<file path="config.mk">
export PLATFORM = ihp-sg13g2
export DESIGN_NAME = fetch_unit
export DESIGN_NICKNAME = d
export VERILOG_FILES = /design/src/rtl/fetch_unit.sv
export SDC_FILE = /design/constraint.sdc
export NUM_CORES = 1
export LEC_CHECK = 0
export CORE_ASPECT_RATIO = 0.8
export CORE_MARGIN = 22
export CORE_UTILIZATION = 30
export CTS_BUF_LIST = sg13g2_buf_4
export DETAILED_ROUTE_END_ITERATION = 10
export DONT_BUFFER_PORTS = 1
export SYNTH_ARGS = -nofsm -noshare
export SYNTH_HDL_FRONTEND = slang
export SYNTH_SLANG_ARGS = --single-unit
</file>
<file path="constraint.sdc">
create_clock -name CLK -period 2.3 [get_ports CLK]
set_input_delay 0.23 -clock CLK [delete_from_list [all_inputs] [get_ports CLK]]
set_output_delay 0.23 -clock CLK [all_outputs]
set_load 0.005 [all_outputs]
</file>
<file path="src/rtl/fetch_unit.sv">
// fetch_unit: PC holder, instruction fetch and load/store request sequencer.
// Ports: CLK/nRST clock and async active-low reset; ihit/iload instruction
// response; dhit data completion; halt/memread/memwrite/jump/jrsig/beq/bne/
// alu_zero/jump_addr/jr_addr/imm16 control-unit decodes; iREN/iaddr instruction
// request; instr/pc to control unit; dREN/dWEN data request; halted sticky
// halt flag; retired completed-instruction count.
module fetch_unit #(
  parameter logic [31:0] PC_INIT = 32'h0000_0000
) (
  input  logic        CLK,
  input  logic        nRST,
  input  logic        ihit,
  input  logic [31:0] iload,
  input  logic        dhit,
  input  logic        halt,
  input  logic        memread,
  input  logic        memwrite,
  input  logic        jump,
  input  logic        jrsig,
  input  logic        beq,
  input  logic        bne,
  input  logic        alu_zero,
  input  logic [31:0] jump_addr,
  input  logic [31:0] jr_addr,
  input  logic [15:0] imm16,
  output logic        iREN,
  output logic [31:0] iaddr,
  output logic [31:0] instr,
  output logic [31:0] pc,
  output logic        dREN,
  output logic        dWEN,
  output logic        halted,
  output logic [31:0] retired
);
  typedef enum logic [1:0] {FETCH, MEM, HALTED} state_t;
  state_t state_q, state_d;
  logic [31:0] pc_q, pc_d, instr_q, instr_d, ret_q, ret_d, pc4, npc;
  logic        taken;
  assign pc4   = pc_q + 32'd4;
  assign taken = (beq && alu_zero) || (bne && !alu_zero);
  assign npc   = jrsig ? {jr_addr[31:2], 2'b00} :
                 jump  ? jump_addr :
                 taken ? pc4 + {{14{imm16[15]}}, imm16, 2'b00} : pc4;
  always_comb begin
    state_d = state_q;
    pc_d    = pc_q;
    instr_d = instr_q;
    ret_d   = ret_q;
    if (state_q == FETCH && ihit) begin
      if (halt) begin
        state_d = HALTED;
        ret_d   = ret_q + 32'd1;
      end else if (memread || memwrite) begin
        instr_d = iload;
        state_d = MEM;
      end else begin
        pc_d  = npc;
        ret_d = ret_q + 32'd1;
      end
    end else if (state_q == MEM && dhit) begin
      pc_d    = npc;
      ret_d   = ret_q + 32'd1;
      state_d = FETCH;
    end
  end
  always_ff @(posedge CLK or negedge nRST) begin
    if (!nRST) begin
      state_q <= FETCH;
      pc_q    <= PC_INIT;
      instr_q <= '0;
      ret_q   <= '0;
    end else begin
      state_q <= state_d;
      pc_q    <= pc_d;
      instr_q <= instr_d;
      ret_q   <= ret_d;
    end
  end
  // request strobes are gated with nRST so they drop the instant reset asserts
  assign iREN    = nRST && state_q == FETCH;
  assign dREN    = nRST && state_q == MEM && memread;
  assign dWEN    = nRST && state_q == MEM && memwrite;
  assign instr   = state_q == FETCH ? iload : instr_q;
  assign halted  = state_q == HALTED;
  assign pc      = pc_q;
  assign iaddr   = pc_q;
  assign retired = ret_q;
endmodule

</file>
### Yosys cells after proc, flatten, opt, wreduce, memory -nomap -nowiden

Cells that the tools add are included.

| storage, ports and cells | value |
|---|---|
| register bits after elaboration | 98 |
| input port bits | 124 |
| output and inout bits | 132 |
| logic and storage cells | 47 |

| operators by class | value |
|---|---|
| add/subtract/negate cells | 3 |
| eq/ne operators | 6 |
| multiplexer cells | 16 |
| bitwise gates (word level) | 1 |
| reduce and logical (&&, ||, !) cells | 17 |

Operator list:

| kind | count |
|---|---|
| $mux 32 | 12 |
| $add 32x1->32 const B | 1 |
| $add 32x3->32 const B | 1 |
| $add 32x32->32 | 1 |
| $logic_and 1x1->1 | 8 |
| $mux 2 | 4 |
| $reduce_and 3->1 | 2 |
| $ne 2x2->1 const B | 2 |
| $reduce_and 2->1 | 2 |
| $ne 3x2->1 const B | 1 |
| $ne 3x3->1 const B | 1 |
| $eq 2x1->1 const B | 1 |
| $eq 2x2->1 const B | 1 |
| $logic_not 2->1 | 1 |
| $logic_or 1x1->1 | 2 |
| $reduce_bool 2->1 | 1 |
| $logic_not 1->1 | 1 |
| $not 1->1 | 1 |

### Logic depth before layout (Yosys ltp)

Gate-level depths: netlist of run 1.

| logic depth | value |
|---|---|
| depth in word-level cells | 9 |
| depth in mapped cells | 18 |
| depth with buffers taken out | 12 |

### Worst setup path before layout of run 1

OpenSTA, ideal clock, no wires.

| path | value |
|---|---|
| kind | reg-to-reg |
| start | register pc_q[4], in the netlist iaddr[4] |
| end | register pc_q[31], in the netlist iaddr[31] |
| arrival | 2.395 ns |
| data required time | 2.182 ns |
| path slack | -0.212 ns |
| stages on the path, launching flop included | 18 |
| period minus slack after synthesis | 2.512 ns |
| cells stage by stage | dfrbpq_1 -> buf_16 -> nand4_1 -> buf_4 -> or4_1 -> buf_1 -> or4_1 -> buf_1 -> nor3_2 -> and4_1 -> buf_1 -> nor2_1 -> or4_1 -> a21oi_1 -> mux2_1 -> a21oi_1 -> mux2_1 -> nand2_1 |

| on the way | value |
|---|---|
| cells in the longest elaborated chain, start to end | 8 |
| elaborated cells on any way between the ends | 9 |
| those cells by class | add/sub (2); mux (7) |

Ends and longest elaborated chain:

| what | RTL line | source |
|---|---|---|
| from (decl) | 37 | `logic [31:0] pc_q, pc_d, instr_q, instr_d, ret_q, ret_d, pc4, npc;` |
| from (signal assigned) | 74 | `pc_q <= pc_d;` |
| $add 32x3->32 * | 39 | `assign pc4 = pc_q + 32'd4;` |
| $add 32x32->32 | 43 | `taken ? pc4 + {{14{imm16[15]}}, imm16, 2'b00} : pc4;` |
| $mux 32 * | 43 |  |
| $mux 32 * | 42 | `jump ? jump_addr :` |
| $mux 32 * | 41 | `assign npc = jrsig ? {jr_addr[31:2], 2'b00} :` |
| $mux 32 | 53 | `end else if (memread \|\| memwrite) begin` |
| $mux 32 | 50 | `if (halt) begin` |
| $mux 32 * | 49 | `if (state_q == FETCH && ihit) begin` |

Every way passes the cells marked *; elsewhere a longest branch is shown, timed or not. The select of a mux whose other input is x is not followed.
A chain may end at the register's enable or synchronous reset.

### Final worst setup path of run 1

| path | value |
|---|---|
| start | register pc_q[4], in the netlist iaddr[4] |
| end | register pc_q[27], in the netlist iaddr[27] |

Same word-level chain as after synthesis.

==> reports/metrics.yaml, run 1 <==
outcome: "complete, but fails checks"
failed_checks: "fanout limit, setup timing"
gp_congestion: 0.553
drive_gt1_share_pct: 7.71
grt_max_degree: 101
setup_violations: 16
max_slew_margin_pct: 71.3
powerDensity_mw_per_mm2: 350
gr-usage-all-layers_pct: 7.41
die_w_um: 290
r2r-start: "iaddr[4]$_DFFE_PN0P_"
start_util_pct: 30.6
vias_per_cell: 6.93
numCtsBuffers: 17
drv_fanout: 1
yosys.cell_types.count: 36
grt_pass1_wl_um: 58800
cp_top_family: "compound AO/OA/AOI/OAI gates"
seqCellArea_mm2: 0.00481
fin_util_pct: 32.7
dieArea_mm2: 0.0697
clk_latency_ns: 0.30
cp_max_fo: 4
cpPeakStageDelay_ns: 0.23
synth_xor_area_share_pct: 7.01
synth-seq-cells: 98
drv_cap: 0
dp_cells: 1065
path_depth: 17
diodes: 0
syn2layout_area_growth_pct: 6.88
routed_wl_um: 40700
htree_levels: 4
worstSetupStartpointType: "register"
r2r_cells: 17
rsz0062_at_grt: "true"
grt_overflow_total: 0
cts_tree: "built"
drt_pass1_iterations: 5
rrSetupSlack_ns: -0.16
finalCritPeriodShare_pct: 107
hold_violations: 0
dp_hpwl_um: 32400
fin_hold_ws_ns: 0.0333
max_freq_mhz: 407
crit_buf_inv: 5
yosysSeqAreaShare_pct: 33.1
cp_slowest_cell: "a221oi_1"
cts_num_sinks: 98
fin_cells: 1129
endpoint: "iaddr[27]$_DFFE_PN0P_"
drc: 0
vias: 7825
cp-startpoint: "iaddr[4]$_DFFE_PN0P_"
cts_buffer_depth: 2
tightestPinTransition_ns: 0.720
synthSimpleGateAreaFrac_pct: 24.9
dominantRegCellSynth: "dfrbpq_1"
muxShareOfSynthArea_pct: 10.6
taps: 0
netlist_area_mm2: 0.0145
synth_compound_area_share_pct: 15.1
worstPathRequired_ns: 2.47
post-route-min-period_ns: 2.46
die_h_um: 241
port_buffers: 0
synthCells: 1031
hold_class: "primary input to async pin"
leakagePower_nw: 2050
critPathCaptureType: "register"
fill_cells: 3142
fin_tns_setup_ns: -1.68
rows: 51
clockRootBuffer: "buf_4"
nNetsFinal: 1241
yosys_warnings: 1
io_pins: 256
layout_setup_ws_ns: -0.157
r2r_end: "iaddr[27]$_DFFE_PN0P_"
clk_pin_slew_worst_paths_ns: 0.06
antenna_found_initial: 0
synth_comb_area_leader: "simple AND/OR/NAND/NOR gates"
arrival_ns: 2.63
path_cells: "nand4_1, buf_4, buf_8, nor2_2, mux2_1, nand4_1, a221oi_1, buf_2, a21oi_2, a221oi_1, buf_2, a221oi_1, a221oi_1, buf_1, a21oi_2, nand2b_1, o21ai_1"
syn_nets: 1155
syn_area_per_cell_um2: 14.1
vdd_drop_max_mv: 5.23
skew_ns: 0.0101
worstSetupPathType: "register to register"
ant_nets: 0
grt_pass1_vias: 7759
drt-initial-drc-count: 524
cp_common_cell: "a221oi_1"
multi_input_area_mm2: 0.00849
core-area_mm2: 0.0473
slew_viol_final: 0
detail_route.wl_per_cell_um: 36.1
## area by class of cell
| class | count | share of cell area, % |
|---|---|---|
| timing repair buffer | 202 | 10.8 |
| inverter | 34 | 1.21 |
| clock inverter | 14 | 0.492 |
| multi-input combinational | 764 | 54.8 |
| sequential | 98 | 31.1 |
| clock buffer | 17 | 1.59 |
## stage by stage
step / power [mW] / cell area, µm² / worst slack [ns]
floorplan: 4.17 / 14500 / -0.0830
global placement: 4.60 / 14700 / -0.190
detailed placement: 4.62 / 14700 / -0.270
CTS: 5.40 / 15300 / -0.119
global route: 5.73 / 15500 / -0.318
finish: 5.43 / 15500 / -0.157
## kinds of logic (layout without fill, tap and decap cells)
logic type                Yosys count  count (layout)
AOI/OAI and AO/OA                 214             214
xor gates and xnor gates           70              70
buffers and inverters             169             267
DFF                                98              98
muxes                              85              85
and+or+nand+nor                   395             395
## worst min path at each step
stage	end	slack (ns)	start
after floorplan	retired[31]$_DFFE_PN0P_	0.27	retired[31]$_DFFE_PN0P_
after global placement	instr_q[6]$_DFFE_PN0P_	0.31	instr_q[6]$_DFFE_PN0P_
after detailed placement	instr_q[20]$_DFFE_PN0P_	0.31	instr_q[20]$_DFFE_PN0P_
after CTS	instr_q[10]$_DFFE_PN0P_	0.02	iload[10]
after global routing	instr_q[7]$_DFFE_PN0P_	0.003	iload[7]
final	retired[7]$_DFFE_PN0P_	0.03	nRST
## cells in the final DEF, fill, tap and decap left out, types with 9 or more instances in the layout
| cell type | netlist | layout |
|---|---|---|
| inv_1 | 34 | 47 |
| buf_2 | 6 | 22 |
| and3_1 | 14 | 13 |
| nor3_1 | 36 | 33 |
| buf_1 | 119 | 164 |
| a21oi_1 | 63 | 57 |
| nand2_1 | 78 | 75 |
| and2_1 | 35 | 34 |
| dfrbpq_1 | 98 | 94 |
| xor2_1 | 15 | 15 |
| and4_1 | 9 | 9 |
| nor2_1 | 72 | 69 |
| a22oi_1 | 30 | 30 |
| o21ai_1 | 77 | 77 |
| buf_4 | 4 | 23 |
| a221oi_1 | 20 | 20 |
| nand2b_1 | 24 | 24 |
| mux2_1 | 85 | 85 |
| xnor2_1 | 55 | 55 |
| a21o_1 | 23 | 22 |
| nor2b_1 | 10 | 9 |
| or2_1 | 10 | 10 |
| nand3_1 | 49 | 49 |
| nand4_1 | 21 | 21 |
## where the power goes
group	internal [mW]	switching (mW)	total (mW)
sequential	2.70	0.155	2.85
clock	0.290	0.444	0.736
combinational	0.796	1.04	1.84
## synth_stat cells (14+ instances only)
| cell | instances | area share, % |
|---|---|---|
| mux2_1 | 85 | 11 |
| buf_1 | 119 | 6.0 |
| and3_1 | 14 | 1.2 |
| o21ai_1 | 77 | 4.8 |
| a21o_1 | 23 | 2.0 |
| nor3_1 | 36 | 2.3 |
| and2_1 | 35 | 2.2 |
| a22oi_1 | 30 | 2.2 |
| nand3_1 | 49 | 3.1 |
| inv_1 | 34 | 1.3 |
| dfrbpq_1 | 98 | 33 |
| nand2_1 | 78 | 3.9 |
| nor2_1 | 72 | 3.6 |
| nand2b_1 | 24 | 1.5 |
| a21oi_1 | 63 | 3.9 |
| xnor2_1 | 55 | 5.5 |
| nand4_1 | 21 | 1.6 |
| xor2_1 | 15 | 1.5 |
| a221oi_1 | 20 | 2.0 |
## flip-flops by register name, indices dropped and copies added (netlist names)
| name | count |
|---|---|
| instr_q | 32 |
| iaddr | 32 |
| retired | 32 |
| state_q | 2 |
## metal layers
layer   GRT usage, %  routed length, µm  share of wire, %
Metal5             0                 20             0.049
Metal2          17.7              20700                51
Metal3          12.3              18600                46
Metal4         0.124               1400               3.4
## what timing repair did
item                                    in CTS  in global routing
hold buffers                                 0                  5
setup buffers                               18                 12
endpoints found under the setup margin      22                 26
gates resized for setup                     31                 12
cloned                                       0                  0
pin swaps                                   29                 31
endpoints found under the hold margin        0                  5
No activity file was read; power rests on OpenSTA's default activity.
==> run 2, diff against run 1 <==
Settings changed: CELL_PAD_IN_SITES_DETAIL_PLACEMENT set to 0, CELL_PAD_IN_SITES_GLOBAL_PLACEMENT set to 1, PLACE_DENSITY_LB_ADDON set to 0.1, SLEW_MARGIN set to 20.
==> run 2 against run 1 <==
  * The run still ends with fanout limit, setup timing unresolved
  * Global-route usage rose by 0.56 points
  * Core utilization rose by 0.88 points
  * Setup slack got worse by 0.087 ns
  * Worst hold slack improved by 0.0025 ns
  * Power rose by 1.3%
  * Critical path type unchanged
  * Largest power group unchanged
==> reports/metrics.yaml, run 2 (same netlist as run 1, synthesis figures left out) <==
gr-usage-all-layers_pct: 7.97
skew_ns: 0.0226
outcome: "complete, but fails checks"
detail_route.wl_per_cell_um: 37.5
drc: 0
rsz0062_at_grt: "true"
fin_area_mm2: 0.0159
post-route-min-period_ns: 2.54
leakagePower_nw: 2010
port_buffers: 0
routed_wl_um: 43300
hold_class: "primary input to async pin"
dieArea_mm2: 0.0697
cp_max_fo: 5
failed_checks: "fanout limit, setup timing"
clk_pin_slew_worst_paths_ns: 0.08
worstSetupStartpointType: "register"
hold_violations: 0
die_h_um: 241
ant_nets: 0
worstPathRequired_ns: 2.49
diodes: 0
arrival_ns: 2.74
drt_pass1_iterations: 6
cp_common_cell: "buf_1"
slew_viol_final: 0
vdd_drop_max_mv: 9.62
cp_slowest_cell: "dfrbpq_2"
drt-initial-drc-count: 314
vias_per_cell: 6.50
start_util_pct: 30.6
clockRootBuffer: "buf_4"
dp_hpwl_um: 34100
drv_fanout: 1
grt_overflow_total: 0
critPathCaptureType: "register"
tightestPinTransition_ns: 0.330
max_freq_mhz: 393
numCtsBuffers: 17
drv_cap: 0
path_cells: "nand4_1, or2_1, a221oi_1, buf_1, buf_1, nand3_1, buf_1, a221oi_1, a21o_1, a21o_1, buf_2, and4_1, o21ai_1, a22oi_1, mux2_1, nor2_1"
setup_violations: 17
grt_pass1_wl_um: 61600
grt_max_degree: 101
fin_tns_setup_ns: -2.97
finalCritPeriodShare_pct: 111
vias: 7501
cts_tree: "built"
place_ws_ns: -0.266
gp_congestion: 0.567
mostFrequentLayoutCells: "160 x buf_1, 90 x dfrbpq_1, 85 x mux2_1, 77 x o21ai_1, 72 x nand2_1"
cts_buffer_depth: 2
io_pins: 256
dr_wl_metal3_um: 20700
cts_num_sinks: 98
design_power_total_mw: 5.50
route.metal4.wl_um: 277
fin_util_pct: 33.6
layout_commonest_cell: "buf_1"
clk_latency_ns: 0.32
core-area_mm2: 0.0473
wl_metal2_um: 22400
max_slew_margin_pct: 86.9
die_w_um: 290
rows: 51
r2r_cells: 16
antenna_found_initial: 0
worstSetupPathType: "register to register"
htree_levels: 4
taps: 0
dpl-instance-area_mm2: 0.0147
powerDensity_mw_per_mm2: 346
grt_pass1_vias: 7828
layout_setup_ws_ns: -0.244
syn2layout_area_growth_pct: 9.76
cpPeakStageDelay_ns: 0.24
nNetsFinal: 1266
drive_gt1_share_pct: 8.32
[run 2: changes by cell type in the layout (fill, tap and decap cells not counted), sizes merged]
cell / change
dlygate4sd3: +22
buf: +3
[run 2: where the power goes]
part	total, mW	internal [mW]	switching, mW
Clock	0.757	0.290	0.465
Sequential	2.88	2.70	0.177
Combinational	1.86	0.848	1.02
Total	5.50	3.84	1.66
[run 2: per-stage QoR]
stage | hold slack (ns) | instances
floorplan | 0.268 | 1031
global placement | 0.299 | 1067
detailed placement | 0.298 | 1067
CTS | 0.00589 | 1123
global route | 0.00179 | 1154
finish | 0.0359 | 1154
[run 2: worst max-delay path: cells and delay by family (launching register included)]
kind	cells	cell delay (ns)
AOI/OAI and AO/OA	6	0.97
buffers and inverters	4	0.42
DFF	1	0.24
muxes	1	0.18
and+or+nand+nor	5	0.58
[run 2: per-layer routing]
layer | global-route usage [%] | vias up | part of all wire [%]
Metal1 | - | 3864 | -
Metal2 | 18.3 | 3582 | 52
Metal3 | 14.0 | 55 | 48
Metal4 | 0.00621 | 0 | 0.64
Metal5 | 0 | - | 0
[run 2: layout make-up]
class / count / area [µm²]
Inverter: 34 / 185
Fill cell: 3185 / 31400
Multi-Input combinational cell: 764 / 8480
Timing Repair Buffer: 227 / 2100
Clock inverter: 14 / 76.2
Sequential cell: 98 / 4820
Clock buffer: 17 / 247
[run 2: worst paths after layout]
kind / slack [ns] / to / start
max in group asynchronous: 2.19 / instr_q[5]$_DFFE_PN0P_ / nRST
min: 0.04 / instr_q[24]$_DFFE_PN0P_ / nRST
min reg2reg: 0.30 / retired[31]$_DFFE_PN0P_ / retired[31]$_DFFE_PN0P_
min in group CLK: 0.06 / iaddr[1]$_DFFE_PN0P_ / jrsig
max: -0.24 / iaddr[21]$_DFFE_PN0P_ / iaddr[7]$_DFFE_PN0P_
max reg2reg: -0.24 / iaddr[21]$_DFFE_PN0P_ / iaddr[7]$_DFFE_PN0P_
[run 2: repair_timing]
item,4_1_cts,5_1_grt
gates resized for setup,16,27
hold endpoints to repair,0,27
setup endpoints to repair,17,27
setup buffers,25,9
pin swaps,21,44
hold buffers,0,27
